$ cat src/rtl/reg_serializer_pkg.sv
// Shared definitions for the register unload serializer: FSM encoding and a
// counter-width helper.
package reg_pkg;

    typedef enum logic {
        ST_IDLE  = 1'b0,
        ST_SHIFT = 1'b1
    } state_t;

    // Width needed to count 0..n-1, never less than one bit.
    function automatic int clog2_min1(input int n);
        int r;
        r = 0;
        for (int i = 0; i < 32; i++) begin
            if ((1 << r) < n) r = r + 1;
        end
        return (r < 1) ? 1 : r;
    endfunction

endpackage

$ cat src/rtl/reg_serializer_beat_counter.sv
// Beat index counter for the serializer; flags the final beat of a word.
module beat_counter #(
    parameter int CW  = 1,
    parameter int MAX = 0
) (
    input  logic clk,
    input  logic reset,
    input  logic clear,
    input  logic inc,
    output logic at_max
);

    logic [CW-1:0] count;

    always_ff @(posedge clk) begin
        if (reset) begin
            count <= '0;
        end else if (clear) begin
            count <= '0;
        end else if (inc) begin
            count <= count + 1'b1;
        end
    end

    assign at_max = (count == CW'(MAX));

endmodule

$ cat src/rtl/reg_serializer.sv
// Parallel-load, W-bit-per-beat serializer for an N-bit register word.
// Handshake: a beat moves when ser_valid & ser_ready at a rising edge; a word is captured when load_signal & in_ready.
module reg_serializer
    import reg_pkg::*;
#(
    parameter int N         = 64,
    parameter int W         = 1,
    parameter bit MSB_FIRST = 1'b1
) (
    input  logic         clk,
    input  logic         reset,
    input  logic         load_signal,
    input  logic [N-1:0] data_input,
    output logic         in_ready,
    output logic         ser_valid,
    input  logic         ser_ready,
    output logic [W-1:0] ser_data,
    output logic         ser_last,
    output state_t       dbg_state
);

    localparam int BEATS = N / W;
    localparam int CW    = clog2_min1(BEATS);

    if (N % W != 0) begin : g_bad_width
        $error("reg_serializer: N must be a multiple of W");
    end

    state_t       state;
    state_t       state_next;
    logic [N-1:0] shreg;
    logic [N-1:0] shreg_shifted;
    logic         transfer;
    logic         capture;

    assign ser_valid = (state == ST_SHIFT);
    assign transfer  = ser_valid & ser_ready;
    assign in_ready  = (state == ST_IDLE) | (transfer & ser_last);
    assign capture   = load_signal & in_ready;
    assign dbg_state = state;

    // Emitting end is fixed at elaboration; the register always drains toward it.
    if (MSB_FIRST) begin : g_msb
        assign ser_data      = shreg[N-1 -: W];
        assign shreg_shifted = shreg << W;
    end else begin : g_lsb
        assign ser_data      = shreg[W-1:0];
        assign shreg_shifted = shreg >> W;
    end

    always_comb begin
        state_next = state;
        case (state)
            ST_IDLE: begin
                if (capture) state_next = ST_SHIFT;
            end
            ST_SHIFT: begin
                if (transfer && ser_last) state_next = capture ? ST_SHIFT : ST_IDLE;
            end
            default: state_next = ST_IDLE;
        endcase
    end

    always_ff @(posedge clk) begin
        if (reset) begin
            state <= ST_IDLE;
            shreg <= '0;
        end else begin
            state <= state_next;
            if (capture) begin
                shreg <= data_input;
            end else if (transfer) begin
                shreg <= shreg_shifted;
            end
        end
    end

    beat_counter #(
        .CW  (CW),
        .MAX (BEATS - 1)
    ) u_beat_counter (
        .clk    (clk),
        .reset  (reset),
        .clear  (capture),
        .inc    (transfer & ~ser_last),
        .at_max (ser_last)
    );

endmodule
$ cat config.mk
export PLATFORM = ihp-sg13g2
export DESIGN_NAME = reg_serializer
export DESIGN_NICKNAME = d
export VERILOG_FILES = /design/src/rtl/reg_serializer_pkg.sv /design/src/rtl/reg_serializer_beat_counter.sv /design/src/rtl/reg_serializer.sv
export SDC_FILE = /design/constraint.sdc
export NUM_CORES = 1
export LEC_CHECK = 0
export ABC_AREA = 1
export BUFFER_PORTS_ARGS = -buffer_cell sg13g2_buf_1
export CAP_MARGIN = 0
export CORE_MARGIN = 35
export CORE_UTILIZATION = 64
export CTS_BUF_LIST = sg13g2_buf_8
export DETAILED_ROUTE_END_ITERATION = 7
export PLACE_DENSITY_LB_ADDON = 0.15
export SLEW_MARGIN = 20
export SYNTH_ARGS = -nofsm -noshare
export SYNTH_HDL_FRONTEND = slang
export SYNTH_SLANG_ARGS = --single-unit
$ cat constraint.sdc
create_clock -name clk -period 3.3 [get_ports clk]
set_clock_uncertainty 0.2 [all_clocks]
set_input_delay 0.66 -clock clk [delete_from_list [all_inputs] [get_ports clk]]
set_output_delay 0.66 -clock clk [all_outputs]
set_load 0.02 [all_outputs]
# --- Word-level counts from Yosys, hierarchy flattened ---
# Index checks and enable logic that the tools add are counted.
totals:
  mem_bits_ro: 0
  ram_bits: 0
  latch_bits: 0
  memories: 0
  ff_bits: 71
classes:
  n_reduce_logical: 3
  n_addsub: 1
  shift: 0
  n_bitwise: 7
  n_eq_ne: 1
  n_mul: 0
  n_lt_le_gt_ge: 0
  n_mux: 5
  div: 0
ops:
  columns: ["operator", "n"]
  rows:
  - ["64-bit 2-to-1 mux", 2]
  - ["6-bit by 1-bit adder with 6-bit output (second input constant)", 1]
  - ["6-bit == test (second input constant)", 1]
  - ["1-bit AND", 4]
  - ["1-bit 2-to-1 mux", 2]
  - ["1-bit inverter", 2]
  - ["1-bit one-hot mux with 2 select lines", 1]
  - ["2-bit nonzero test", 1]
  - ["2-bit OR reduction", 1]
  - ["1-bit logical AND", 1]
  - ["1-bit bitwise OR", 1]

# --- Logic depth before layout (Yosys ltp) ---
logic_depth:
  ltp_word: 7
  depth_mapped: 10
  depth_no_buf: 9

# --- By module ---
# From an unflattened synthesis, not the netlist that was laid out.
unflattened:
  hier_cells: 599
  area_unflattened_um2: 8482.3
by_module_without_submodules:
  columns: ["module", "cells_per_inst", "area_each_um2", "n_inst"]
  rows:
  - ["reg_serializer", 563, 7930.7, 1]
  - ["beat_counter", 36, 551.6, 1]

# --- Worst setup path after synthesis ---
# Ideal clock, no wire load.
synth_path:
  path_type: "input to output"
  from: "input port ser_ready"
  to: "output port in_ready"
  arrival_ns: 1.000
  slack_ns: 1.440
  cell_stages: 3
  path_buffers: 1
  t_required_ns: 2.440
  cell_sequence: "nand4_1 nand2_2 buf_2"
synth_between:
  elab_chain_cells: 3
synth_lines:
  columns: ["element", "line_no", "source"]
  rows:
  - ["start: declaration", "reg_serializer.sv:16", "input logic ser_ready,"]
  - ["1-bit AND", "reg_serializer.sv:37", "assign transfer = ser_valid & ser_ready;"]
  - ["1-bit AND", "reg_serializer.sv:38", "assign in_ready = (state == ST_IDLE) | (transfer & ser_last);"]
  - ["1-bit bitwise OR", "reg_serializer.sv:38", null]
  - ["end: declaration", "reg_serializer.sv:14", "output logic in_ready,"]
# Every way passes these cells.

# --- Final worst setup path ---
# Ends and elaborated chain as after synthesis.

==> metrics.cfg <==
[floorplan]
die_h_um=184.8
die-width_um=184.8
initial_core_util=0.6712
io_pins=73
dieArea_um2=34170
rows=29
coreArea_um2=12580
nWellTaps=0

[power_and_ir_drop]
total_power_w=0.002212
p_leak_nw=228.0
ir_drop_uv=3397
p_per_area_nw_per_um2=228.4

[sta]
setup_viol=0
setup_tns_ns=0
tightest_slew_ns=0.2551
period_needed_ns=2.158
finalHoldViolations=0
timing.fmax_ghz=0.4635
period_share=0.6538
setup_ws_ns=1.142
drv_slew=0
relSlewSlack=0.8983
rsz0062_at_grt=no
holdWs_ns=0.1166
drv_fanout=1

[clock_tree]
cts_buffers=17
insertion_delay_ns=0.23
path_clk_slew_ns=0.03
cts_tree=built
cts-root-buf=buf_8
postCtsSetupRepairBufs=0
htreeDepth=4
clock-sinks=71
cts_resized=0
clockBufferDepth=2
hold_buffers=0

[cells_and_area]
syn2layout_area_growth_pct=14.72
final-instance-count-excl-fill=777
diodes=0
drive_gt1_frac=0.1802
nets=838

[run]
max_cap_viol_count=0

[detailed_routing]
drc=0
wl_metal4_um=361
drt-initial-drc-count=160
wirelength_mm=15.96
via_count=3851
wl_metal2_mm=8.954
routed_via_density=4.956
wl_metal3_mm=6.643
first_pass_iters=4
drtAntennaViolNets=0
wl_per_cell_um=20.54

[yosys]
yosysWarnings=1
synth.distinct_cells=22
ys_ff_latch=71
syn_inst=595
syn_avg_cell_area_um2=14.19
ys_seq_area_frac=0.4121
synth_area_um2=8441

[critical_path]
cp_common_cell=buf_1
critical_path_class=in2out
start_kind=primary input
end_kind=output pin
path_delay_family=buffers and inverters
critPathArrivalTime_ns=1.30
worstPathRequired_ns=2.44
cp_slowest_stage_delay_ns=0.19
path_cells=buf_1 > nand4_1 > nand2_2 > buf_1 > buf_1
crit_slowest_cell=buf_1
path_max_fanout=8
critPathBufInv=3

[placement]
portBuffers=72
place_congestion=0.5207
placed_cells=751
pre_cts_ws_ns=1.048
hpwl_mm=13.03

[grt]
grt_max_degree=17
grt_use_total=0.06450
grt_pass1_vias=4069
overflow=0
antenna_found_initial=0
grt_pass1_wl_mm=25.58

[worst_hold_path]
hold_path_class=reg2reg

[run_status]
outcome=finished with violations
failed_checks=max-fanout violations

flip-flops by register name (all words and copies together) (netlist names):
name                  flops
u_beat_counter.count      6
shreg                    64
dbg_state                 1
report_power, final:
group / total (W) / internal [W] / switching [W]
clock network: 0.000619 / 0.000382 / 0.000237
registers: 0.00128 / 0.00125 / 0.0000304
logic: 0.000308 / 0.000147 / 0.000161
cell families (layout without fill, tap and decap cells):
family,after synthesis,count (layout),synth area share
simple gates,343,343,0.3914
buf+inv,111,223,0.1215
flops,71,71,0.4121
compound gates,69,69,0.07416
other cells,1,71,0.0008598
cells in the mapped netlist, drive strengths merged:
cell / number / share of area
a21oi: 68 / 0.073
nor3: 5 / 0.0054
nor2b: 129 / 0.16
and3: 1 / 0.0015
nand4: 1 / 0.0013
dfrbpq: 71 / 0.41
nor2: 8 / 0.0073
nand2b: 1 / 0.0017
inv: 69 / 0.045
nand3: 64 / 0.069
buf: 42 / 0.076
tiehi: 1 / 0.00086
o21ai: 1 / 0.0011
nand2: 134 / 0.14
worst paths after layout:
path / endpoint / slack [ns] / start / depth (start not counted)
setup reg to reg: shreg[22]$_SDFFE_PP0P_ / 1.47 / u_beat_counter.count[1]$_SDFFE_PP0P_ / 12
hold / removal: u_beat_counter.count[4]$_SDFFE_PP0P_ / 0.12 / u_beat_counter.count[4]$_SDFFE_PP0P_ / 2
hold reg to reg: u_beat_counter.count[4]$_SDFFE_PP0P_ / 0.12 / u_beat_counter.count[4]$_SDFFE_PP0P_ / 2
setup / recovery: in_ready / 1.14 / ser_ready / 5
cell usage in the layout, fill, tap and decap left out, types with 5 or more instances in the layout:
cell	synthesis	routed
a21oi_1	68	68
nor2b_1	70	70
dfrbpq_1	71	71
nand2_1	73	73
buf_1	26	128
inv_1	68	77
tiehi	1	71
buf_8	6	17
nor2b_2	59	59
nor2_1	7	7
nand3_1	64	64
nand2_2	61	61
nor3_1	5	5
per-stage QoR:
stage	instance area, um2	util
2_1_floorplan	8949	-
6_report	9683	0.7700
5_1_grt	9683	0.7700
4_1_cts	9683	0.7700
3_3_place_gp	9233	0.7342
3_5_place_dp	9233	0.7342
per-layer routing:
layer	GRT usage	share of wire	vias to the layer above
Metal1	-	-	2186
Metal2	0.1669	0.56	1601
Metal3	0.09687	0.42	64
Metal4	0.001806	0.023	0
Metal5	0	0	-
worst reg2reg max path: cells and delay by family (launching register included):
| family | cells | stage delay, ns |
|---|---|---|
| buffers and inverters | 4 | 0.66 |
| DFF | 1 | 0.20 |
| and+or+nand+nor | 8 | 0.64 |
cell type report:
type	count	area (um2)
multi-input cells	412	3930
flip-flops and latches	71	3478
fillers	609	2892
repair buffers	128	929.0
tie cells	71	515.3
clock buffers	17	401.0
inverters	69	381.0
clock inverters	9	48.99
No activity file was read; power rests on OpenSTA's default activity.
